### src/rtl/mips_multicycle_control.sv
// Multicycle MIPS main control FSM: sequences fetch/decode/execute/memory/write-back
// and stalls FETCH, MEMREAD and MEMWRITE on the memory-ready handshake.
module mips_multicycle_control #(
  parameter bit ENABLE_ADDI = 1'b1,
  parameter int STATE_W     = 4
) (
  input  logic               clk,
  input  logic               reset,
  input  logic [5:0]         opcode,
  input  logic               mem_ready,
  output logic               pc_write,
  output logic               pc_write_cond,
  output logic               iord,
  output logic               mem_read,
  output logic               mem_write,
  output logic               ir_write,
  output logic               mem_to_reg,
  output logic               reg_dst,
  output logic               reg_write,
  output logic               alu_src_a,
  output logic [1:0]         alu_src_b,
  output logic [1:0]         alu_op,
  output logic [1:0]         pc_source,
  output logic               illegal_op,
  output logic [STATE_W-1:0] state
);

  localparam logic [5:0] OP_RTYPE = 6'b000000;
  localparam logic [5:0] OP_J     = 6'b000010;
  localparam logic [5:0] OP_BEQ   = 6'b000100;
  localparam logic [5:0] OP_ADDI  = 6'b001000;
  localparam logic [5:0] OP_LW    = 6'b100011;
  localparam logic [5:0] OP_SW    = 6'b101011;

  typedef enum logic [STATE_W-1:0] {
    IDLE     = STATE_W'(0),
    FETCH    = STATE_W'(1),
    DECODE   = STATE_W'(2),
    MEMADR   = STATE_W'(3),
    MEMREAD  = STATE_W'(4),
    MEMWB    = STATE_W'(5),
    MEMWRITE = STATE_W'(6),
    EXECUTE  = STATE_W'(7),
    ALUWB    = STATE_W'(8),
    BRANCH   = STATE_W'(9),
    ADDIEX   = STATE_W'(10),
    ADDIWB   = STATE_W'(11),
    JUMP     = STATE_W'(12)
  } state_e;

  state_e state_q, state_d;
  logic   illegal_q, illegal_d;
  logic   op_supported;

  // NOTE: state registers use non-blocking assignments so every flop samples pre-edge values.
  always_ff @(posedge clk) begin
    if (reset) begin
      state_q   <= IDLE;
      illegal_q <= 1'b0;
    end else begin
      state_q   <= state_d;
      illegal_q <= illegal_d;
    end
  end

  always_comb begin
    op_supported = (opcode == OP_LW) || (opcode == OP_SW) || (opcode == OP_RTYPE) ||
                   (opcode == OP_BEQ) || (opcode == OP_J) ||
                   (ENABLE_ADDI && (opcode == OP_ADDI));
  end

  // The flag is set while leaving DECODE so it shows during the first FETCH cycle only.
  always_comb begin
    illegal_d = (state_q == DECODE) && !op_supported;
  end

  // NOTE: every output and state_d gets a default first so no path can infer a latch.
  always_comb begin
    state_d       = state_q;
    pc_write      = 1'b0;
    pc_write_cond = 1'b0;
    iord          = 1'b0;
    mem_read      = 1'b0;
    mem_write     = 1'b0;
    ir_write      = 1'b0;
    mem_to_reg    = 1'b0;
    reg_dst       = 1'b0;
    reg_write     = 1'b0;
    alu_src_a     = 1'b0;
    alu_src_b     = 2'b00;
    alu_op        = 2'b00;
    pc_source     = 2'b00;

    case (state_q)
      IDLE: state_d = FETCH;
      FETCH: begin
        mem_read  = 1'b1;
        alu_src_b = 2'b01;
        ir_write  = mem_ready;
        pc_write  = mem_ready;
        if (mem_ready) state_d = DECODE;
      end
      DECODE: begin
        alu_src_b = 2'b11;
        if ((opcode == OP_LW) || (opcode == OP_SW)) state_d = MEMADR;
        else if (opcode == OP_RTYPE)                state_d = EXECUTE;
        else if (opcode == OP_BEQ)                  state_d = BRANCH;
        else if (opcode == OP_J)                    state_d = JUMP;
        else if (ENABLE_ADDI && (opcode == OP_ADDI)) state_d = ADDIEX;
        else                                        state_d = FETCH;
      end
      MEMADR: begin
        alu_src_a = 1'b1;
        alu_src_b = 2'b10;
        if (opcode == OP_LW)      state_d = MEMREAD;
        else if (opcode == OP_SW) state_d = MEMWRITE;
        else                      state_d = FETCH;
      end
      MEMREAD: begin
        mem_read = 1'b1;
        iord     = 1'b1;
        if (mem_ready) state_d = MEMWB;
      end
      MEMWB: begin
        reg_write  = 1'b1;
        mem_to_reg = 1'b1;
        state_d    = FETCH;
      end
      MEMWRITE: begin
        mem_write = 1'b1;
        iord      = 1'b1;
        if (mem_ready) state_d = FETCH;
      end
      EXECUTE: begin
        alu_src_a = 1'b1;
        alu_op    = 2'b10;
        state_d   = ALUWB;
      end
      ALUWB: begin
        reg_write = 1'b1;
        reg_dst   = 1'b1;
        state_d   = FETCH;
      end
      BRANCH: begin
        alu_src_a     = 1'b1;
        alu_op        = 2'b01;
        pc_write_cond = 1'b1;
        pc_source     = 2'b01;
        state_d       = FETCH;
      end
      ADDIEX: begin
        alu_src_a = 1'b1;
        alu_src_b = 2'b10;
        state_d   = ADDIWB;
      end
      ADDIWB: begin
        reg_write = 1'b1;
        state_d   = FETCH;
      end
      JUMP: begin
        pc_write  = 1'b1;
        pc_source = 2'b10;
        state_d   = FETCH;
      end
      default: state_d = IDLE;
    endcase
  end

  assign illegal_op = illegal_q;
  assign state      = state_q;

endmodule

### config.mk
export PLATFORM = asap7
export DESIGN_NAME = mips_multicycle_control
export DESIGN_NICKNAME = d
export VERILOG_FILES = /design/src/rtl/mips_multicycle_control.sv
export SDC_FILE = /design/constraint.sdc
export NUM_CORES = 1
export LEC_CHECK = 0
export ABC_AREA = 1
export BUFFER_PORTS_ARGS = -buffer_cell BUFx2_ASAP7_75t_R
export CORE_MARGIN = 1.5
export CORE_UTILIZATION = 41
export CORNER = TC
export DETAILED_ROUTE_END_ITERATION = 7
export PLACE_DENSITY_LB_ADDON = 0.2
export SETUP_SLACK_MARGIN = 50.0
export SYNTH_ARGS = -nofsm -noshare
export SYNTH_HDL_FRONTEND = slang
export SYNTH_SLANG_ARGS = --single-unit
### constraint.sdc
# times in ps, capacitances in fF
create_clock -name clk -period 420 [get_ports clk]
set_input_delay 21 -clock clk [delete_from_list [all_inputs] [get_ports clk]]
set_output_delay 21 -clock clk [all_outputs]
set_load 0.5 [all_outputs]
==> run summary, run 1 <==
Post-Syn Area - 10.67 sq um
Final WL - 216 um
Vias in the first global route - 867
Top FF cell, synth - DFFHQNx1
Max Fclk - 3402 MHz
Most frequent cells in the layout - BUFx2, NOR2x1, NAND2x1, INVx1
Worst-Margin Slew - 102.2 ps
Slew headroom - 0.6806
Area leader, netlist - NOR2x1
Syn Inst Count - 95
Die width - 8.102 um
Worst vdd ir - 0.003949 V
Core area - 24.67 sq um
TritonCTS Buffers - 3
Via count - 821
Syn nets - 104
Unrepaired setup endpoints after global routing - false
CP top delay family - simple AND/OR/NAND/NOR gates
DR WL M4 - 16 um
Final ANT Viol Nets - 0
Die ar. - 65.64 sq um
Critical path buffer and inverter count - 2
Clock Tree Buf Depth - 2
Asr flop ratio synth - 0
Largest net degree at the start of global routing - 8
Count of final setup violators - 0
Worst Setup Path Type - flop to output port
Fin Clk Skew - 1.884 ps
Initial DRC count - 13
Root buf cell - BUFx2
Nets - 135
Critical Path Max Stage Delay - 94 ps
Hold Path Stages - 3
# H-tree levels - 1
DR vias/cell - 5.099
Synth Register Bits - 5
DR WL/cell - 1.342 um
Ant diodes - 0
Top sig layer - M5
Crit path depth - 5
Share of layout cells above drive strength 1 - 0.4400
CTS tree - built
Fin worst setup slack - 126.0 ps
Leak - 11.97 nW
Clock Sinks - 5
Startpoint types - flop
M2 wire length - 72 um
Post-DP HPWL - 204 um
Power Density - 11440 nW/um^2
I/O pins - 30
Initial core utilization - 0.4326
Run status - completed
M3 wire len - 105 um
Max cap viols - 0
# fillers - 157
Crit-path slowest cell - DFFHQNx1
Syn Area/Cell - 0.1123 sq um
Number of port buffers - 29
CP required - 399 ps
Syn-to-layout area delta - 27.86%
Global route overflow - 0
Data arrival time of the critical path - 273 ps
Worst hold path class - primary input to flop
Top cell type's share of synthesized area - 0.1475
Top cells by area, synth - NOR2x1, DFFHQNx1, NAND2x1
Die Y - 8.102 um
Residual DRC count - 0
RePlAce Congestion - 0.4942
Seq/Total Area, Yosys - 0.1366
Final min period - 294.0 ps
Hold WS - 12.95 ps
Cell variety after synth - 25
Worst slack at placement - 168.2 ps
Total global-route track usage - 0.04364
# rows - 18
First-pass GRT wire length - 378 um
CP endpoint kind - output port
CP max FO - 6
CTS clock-pin slew for the worst setup and hold paths - 13 ps
Synth warn - 1
First drt pass iteration count - 2
CP Cell Sequence - NOR2x1, NAND2x1, INVx1, OR4x1, BUFx2
Fin crit share - 0.6999
R2r worst-path depth - 6
Setup TNS - 0 ps
Postcts setup bufs - 0
Most common cell after layout, fill and taps aside - BUFx2
Slew Viols, Final - 0
CTS resizes - 0
Final Hold Viols - 0
Clock Latency Late Sink - 36 ps
## synth_stat cells, types with 2 or more instances
cell type and count:
AND2x2 6, AO21x1 3, AOI21x1 7, BUFx2 2, DFFHQNx1 5, INVx1 8, INVx4 2, NAND2x1 11
NAND2x2 3, NAND3x1 4, NOR2x1 18, NOR2x2 4, NOR3x1 4, OAI21x1 7
## tightest hold or removal path: stages
cell,delay (ps)
BUFx2,13
BUFx2,18
AOI21x1,8
## cell families after synthesis
| logic type | count (synthesis) | share of synthesized area |
|---|---|---|
| AO/OA/AOI/OAI | 18 | 0.1872 |
| buffers and inverters | 17 | 0.1243 |
| flip-flops | 5 | 0.1366 |
| AND/OR/NAND/NOR | 55 | 0.5519 |
## registers in the layout, summed over array words and instances (netlist names)
| name | flops |
|---|---|
| illegal_op | 1 |
| state | 4 |
## area by class of cell
class | instances | area (sq um) | share of cell area
tap | 36 | 1.050 | 0.07692
sequential | 5 | 1.458 | 0.1068
clock buffer | 4 | 0.2916 | 0.02137
multi-input combinational | 73 | 7.888 | 0.5780
timing repair buffer | 30 | 2.187 | 0.1603
inverter | 13 | 0.7727 | 0.05662
## metrics by stage
step                cell area, sq um  power [mW]  utilization  std cells
finish                         13.65      0.1561       0.5532        161
global route                   13.65      0.1640       0.5532        161
CTS                            13.65      0.1579       0.5532        161
detailed placement             13.28      0.1424       0.5384        156
global placement               13.28      0.1422       0.5384        156
floorplan                      10.67      0.1256            -         95
## metal layers
| metal | up-vias | global-route usage |
|---|---|---|
| M1 | 358 | - |
| M2 | 407 | 0.07438 |
| M3 | 35 | 0.09599 |
| M4 | 21 | 0.01230 |
| M5 | 0 | 0.02938 |
| M6 | 0 | 0 |
| M7 | - | 0 |
## path summary, 6_finish.rpt
kind	slack [ps]	end	start
setup / recovery	126	alu_src_a	state[0]
hold / removal	13	state[3]	reset
setup reg to reg	186	state[1]	state[2]
hold reg to reg	96	state[0]	state[2]
## power breakdown
part,internal (mW),total (mW),switching (mW)
clock network,0.00952,0.0154,0.00584
registers,0.0225,0.0352,0.0127
logic,0.0457,0.106,0.0599
## timing repair
item,CTS,global route
hold buffers,1,0
endpoints found under the hold margin,1,0
setup endpoints to repair,0,0
Power figures use the tool's default switching activity.
==> run 2: changes to the inputs <==
==> constraint.sdc (replaced) <==
# times in ps, capacitances in fF
create_clock -name clk -period 277 [get_ports clk]
set_input_delay 13.85 -clock clk [delete_from_list [all_inputs] [get_ports clk]]
set_output_delay 13.85 -clock clk [all_outputs]
set_load 0.5 [all_outputs]
==> run summary, run 2 (synthesis gave the netlist of run 1 again) <==
Run status - completed
Power Density - 20440 nW/um^2 (+79%)
CTS tree - built
Fin Clk Skew - 1.647 ps (-0.2369 ps)
Nets - 159 (+18%)
Via count - 967 (+18%)
# fillers - 139 (-11%)
Count of final setup violators - 0 (unchanged)
Crit-path slowest cell - DFFHQNx2
DR WL/cell - 1.481 um (+10%)
Final Hold Viols - 0 (unchanged)
Slew Viols, Final - 0 (unchanged)
Syn-to-layout area delta - 59.15%
Initial DRC count - 2 (-11)
Share of layout cells above drive strength 1 - 0.6107 (+0.1707)
Residual DRC count - 0 (unchanged)
Ant diodes - 0 (unchanged)
PnR Total Power - 0.3472 mW (+120%)
Final WL - 274 um (+27%)
Post-route cell area - 16.99 sq um (+24%)
Unrepaired setup endpoints after global routing - true
Vias in the first global route - 987 (+14%)
Fin crit share - 0.8845
Setup slack, reg-to-reg - 43 ps (-144 ps)
# rows - 18 (unchanged)
First drt pass iteration count - 2 (unchanged)
TritonCTS Buffers - 3 (unchanged)
Worst Setup Path Type - flop to output port
Clock Sinks - 5 (unchanged)
CP required - 263 ps (-136 ps)
Max Fclk - 4082 MHz
Register area - 1.516 sq um (+4.0%)
Hold WS - 5.078 ps (-7.870 ps)
RePlAce Congestion - 0.4986 (+0.89%)
Worst hold path class - primary input to flop
Worst slack at placement - 45.88 ps (-122.3 ps)
Clock Tree Buf Depth - 2 (unchanged)
I/O pins - 30 (unchanged)
Number of port buffers - 29 (unchanged)
Final ANT Viol Nets - 0 (unchanged)
Placement Cell Area - 13.37 sq um (+0.66%)
Data arrival time of the critical path - 231 ps (-42 ps)
Worst-Margin Slew - 53.23 ps (-48.98 ps)
Die width - 8.102 um (unchanged)
Max cap viols - 0 (unchanged)
Setup TNS - 0 ps (unchanged)
Startpoint types - flop
Die Y - 8.102 um (unchanged)
Leak - 18.13 nW (+51%)
Largest register FFs - 4 (unchanged)
Global route overflow - 0 (unchanged)
Most frequent cells in the layout - BUFx2, BUFx3, NOR2x1, BUFx6f
# H-tree levels - 1 (unchanged)
DR vias/cell - 5.227 (+2.5%)
Total global-route track usage - 0.04692 (+0.003289)
CP max FO - 7 (+1)
Critical Path Max Stage Delay - 77 ps (-17 ps)
Final min period - 245.0 ps
Die ar. - 65.64 sq um (unchanged)
Root buf cell - BUFx2
CP endpoint kind - output port
Initial core utilization - 0.4326 (unchanged)
Worst vdd ir - 0.009631 V (+140%)
Most common cell after layout, fill and taps aside - BUFx2
Largest net degree at the start of global routing - 8 (unchanged)
CTS clock-pin slew for the worst setup and hold paths - 13 ps (about the same)
Core area - 24.67 sq um (unchanged)
Multi-input gate area in the final layout - 8.471 sq um (+7.4%)
Post-DP HPWL - 199.8 um (-2.1%)
Fin worst setup slack - 32.01 ps (-94.04 ps)
Clock Latency Late Sink - 35 ps (about the same)
CP Cell Sequence - BUFx6f, NOR2x2, AND2x4, OR4x1, BUFx3
First-pass GRT wire length - 413 um (+9.3%)
Slew headroom - 0.8337 (+0.1531)
## run 2: changes by cell type in the layout (fill, tap and decap cells not counted), sizes merged
cell / previous run / this run
BUF: 34 / 58
## run 2: area by class of cell
class                   count  share of cell area
multi-input cells          73              0.4987
repair buffers             54              0.2876
flip-flops and latches      5             0.08927
well taps                  36             0.06180
inverters                  13             0.04549
clock buffers               4             0.01717
## run 2: path summary, 6_finish.rpt
check	start	endpoint	depth (start not counted)
worst max register to register	state[2]	state[1]	8
worst min-delay path	reset	state[3]	3
worst max-delay path	state[2]	alu_src_a	5
worst min register to register	state[1]	state[1]	3
## run 2: power breakdown
| part | leakage, nW | switching, mW | internal (mW) | total (mW) |
|---|---|---|---|---|
| Combinational | 16.5 | 0.130 | 0.146 | 0.276 |
| Clock | 0.273 | 0.00879 | 0.0144 | 0.0232 |
| Sequential | 1.33 | 0.0124 | 0.0358 | 0.0482 |
| Total | 18.1 | 0.151 | 0.196 | 0.347 |
## run 2: timing repair
item	in CTS	in global routing
setup endpoints to repair	13	13
pin swaps	5	9
resized for setup	13	12
hold buffers	1	0
setup buffers	14	9
endpoints found under the hold margin	1	0
## run 2: worst max-delay path, delay by kind of cell (launching register included)
family / cells / cell delay, ps
flops: 1 / 77
buf+inv: 2 / 45
simple gates: 3 / 72
## run 2: stage by stage
step	utilization	cells
4_1_cts	0.6330	176
3_5_place_dp	0.5420	157
2_1_floorplan	-	95
6_report	0.6885	185
5_1_grt	0.6885	185
3_3_place_gp	0.5420	157
## run 2: routing by layer
metal,share of wire,GRT usage,wire length [um],up-vias
M1,-,-,-,406
M2,0.34,0.08297,94,493
M3,0.50,0.1081,137,48
M4,0.077,0.01107,21,20
M5,0.077,0.02375,21,0
M6,0,0,0,0
M7,0,0,0,-
==> run 3: changes to the inputs <==
--- a/config.mk
+++ b/config.mk
@@ -8,7 +8,7 @@
 export ABC_AREA = 1
 export BUFFER_PORTS_ARGS = -buffer_cell BUFx2_ASAP7_75t_R
 export CORE_MARGIN = 1.5
-export CORE_UTILIZATION = 41
+export CORE_UTILIZATION = 50
 export CORNER = TC
 export DETAILED_ROUTE_END_ITERATION = 7
 export PLACE_DENSITY_LB_ADDON = 0.2
==> run summary, run 3 (synthesis gave the netlist of run 1 again) <==
Run status - completed
Multi-input gate area in the final layout - 8.296 sq um (-2.1%)
Worst Setup Path Type - flop to output port
CTS clock-pin slew for the worst setup and hold paths - 14 ps (+2 ps)
Slew Viols, Final - 0 (unchanged)
CTS tree - built
Startpoint types - flop
Syn-to-layout area delta - 48.08%
Clk network pwr share - 0.081 (+0.014)
Power Density - 19030 nW/um^2 (-6.9%)
Worst hold path class - primary input to flop
Worst-Margin Slew - 50.33 ps (-2.902 ps)
TritonCTS Buffers - 3 (unchanged)
Number of port buffers - 29 (unchanged)
Unrepaired setup endpoints after global routing - true
Share of layout cells above drive strength 1 - 0.5734 (-0.03731)
Gate power share - 0.755 (-0.039)
Die Y - 7.620 um (-5.9%)
Hold WS - 4.385 ps (-0.6938 ps)
Setup TNS - 0 ps (unchanged)
First-pass GRT wire length - 425 um (+2.9%)
Fin worst setup slack - 34.88 ps (+2.877 ps)
Worst vdd ir - 0.007056 V (-27%)
R2r worst-path depth - 8 (unchanged)
Post-DP HPWL - 198.6 um (-0.60%)
Root buf cell - BUFx2
Data arrival time of the critical path - 228 ps (-3 ps)
Setup slack, reg-to-reg - 47 ps (+4 ps)
Int Power - 0.1618 mW (-17%)
Max cap viols - 0 (unchanged)
Final Hold Viols - 0 (unchanged)
Sw Pwr - 0.1390 mW (-8.2%)
Largest net degree at the start of global routing - 7 (-1)
Top sig layer - M5
Clock Tree Buf Depth - 2 (unchanged)
Vias in the first global route - 982 (-0.51%)
Register area - 1.516 sq um (unchanged)
Residual DRC count - 0 (unchanged)
Worst hold start - reset
DR vias/cell - 5.360 (+2.5%)
Ant diodes - 0 (unchanged)
Nets - 153 (-3.8%)
Clock Sinks - 5 (unchanged)
Clock Latency Late Sink - 37 ps (about the same)
# fillers - 100 (-28%)
Worst r2r src - state[3]
First drt pass iteration count - 2 (unchanged)
Finished Core Util - 0.7971 (+0.1085)
CP required - 263 ps (about the same)
CP endpoint kind - output port
Global route overflow - 0 (unchanged)
Final min period - 242.1 ps (-2.877 ps)
Switching Share - 0.4620 (+0.02591)
Seq pwr share - 0.164 (+0.025)
Leak - 16.16 nW (-11%)
Initial core utilization - 0.5383 (+0.1056)
Min-Delay Endpoint - state[3]
Core area - 19.83 sq um (-20%)
DR WL M4 - 19 um (-9.5%)
Most common cell after layout, fill and taps aside - BUFx2
M2 wire length - 82 um (-13%)
Hold Path Stages - 3 (unchanged)
DR WL/cell - 1.457 um (-1.6%)
Total global-route track usage - 0.05607 (+0.009146)
PnR Total Power - 0.3008 mW (-13%)
RePlAce Congestion - 0.5067 (+1.6%)
Worst slack at placement - 46.12 ps (+0.2467 ps)
Count of final setup violators - 0 (unchanged)
Cell total after placement - 153 (-2.5%)
Max Fclk - 4130 MHz (+1.2%)
I/O pins - 30 (unchanged)
Largest register FFs - 4 (unchanged)
Fin cells - 175 (-5.4%)
Placement Cell Area - 13.25 sq um (-0.87%)
Die width - 7.620 um (-5.9%)
Initial DRC count - 7 (+5)
Fin crit share - 0.8741 (-0.01039)
Fin Clk Skew - 2.566 ps (+0.9190 ps)
CP max FO - 4 (-3)
Die ar. - 58.06 sq um (-12%)
R2R Path End - state[0]
Post-route cell area - 15.80 sq um (-7.0%)
# rows - 16 (-2)
Most frequent cells in the layout - BUFx2, BUFx3, NOR2x1, INVx1, NAND2x1
M3 wire len - 137 um (unchanged)
Final WL - 255 um (-6.9%)
# H-tree levels - 1 (unchanged)
Via count - 938 (-3.0%)
Final ANT Viol Nets - 0 (unchanged)
Slew headroom - 0.8427 (+0.009068)
[run 3: cell types whose count changed in the layout (fill, tap and decap cells not counted), sizes merged]
| cell | before | now |
|---|---|---|
| BUF | 58 | 52 |
[run 3: worst max path at each step]
stage              from        end  slack [ps]  depth (start not counted)
2_1_floorplan  state[1]   state[0]          70                          7
3_3_place_gp   state[0]   state[1]          48                          8
3_5_place_dp   state[2]  alu_src_a          46                          5
4_1_cts        state[2]  alu_src_a          38                          5
5_1_grt        state[0]   pc_write          29                          5
6_report       state[0]   pc_write          35                          5
[run 3: worst max-delay path, cell delays in order, from the launching register on]
cell and delay (ps):
DFFHQNx2 72, BUFx6f 28, AND2x2 27, AND3x1 22
AO21x1 22, BUFx2 18
[run 3: per-layer routing]
layer  vias up  global-route usage
M4          19             0.01200
M2         475             0.09895
M7           -                   0
M3          50              0.1343
M5           0             0.02296
M1         394                   -
M6           0                   0
[run 3: area by class of cell]
class	count	area share
Tap cell	32	0.05904
Clock buffer	4	0.01845
Sequential cell	5	0.09594
Timing Repair Buffer	48	0.2528
Multi-Input combinational cell	73	0.5249
Inverter	13	0.04889
[run 3: repair_timing]
| item | CTS | global route |
|---|---|---|
| hold endpoints to repair | 1 | 0 |
| pin swaps | 7 | 1 |
| resized for setup | 15 | 2 |
| endpoints found under the setup margin | 13 | 13 |
| hold buffers | 1 | 0 |
| setup buffers | 15 | 2 |
[run 3: power by group through the flow]
stage	Sequential, mW	Clock, mW	Combinational [mW]
final	0.0493	0.0243	0.227
after global routing	0.0500	0.0253	0.237
after CTS	0.0491	0.0235	0.222
after detailed placement	0.0500	0	0.168
after global placement	0.0496	0	0.168
after floorplan	0.0424	0	0.148
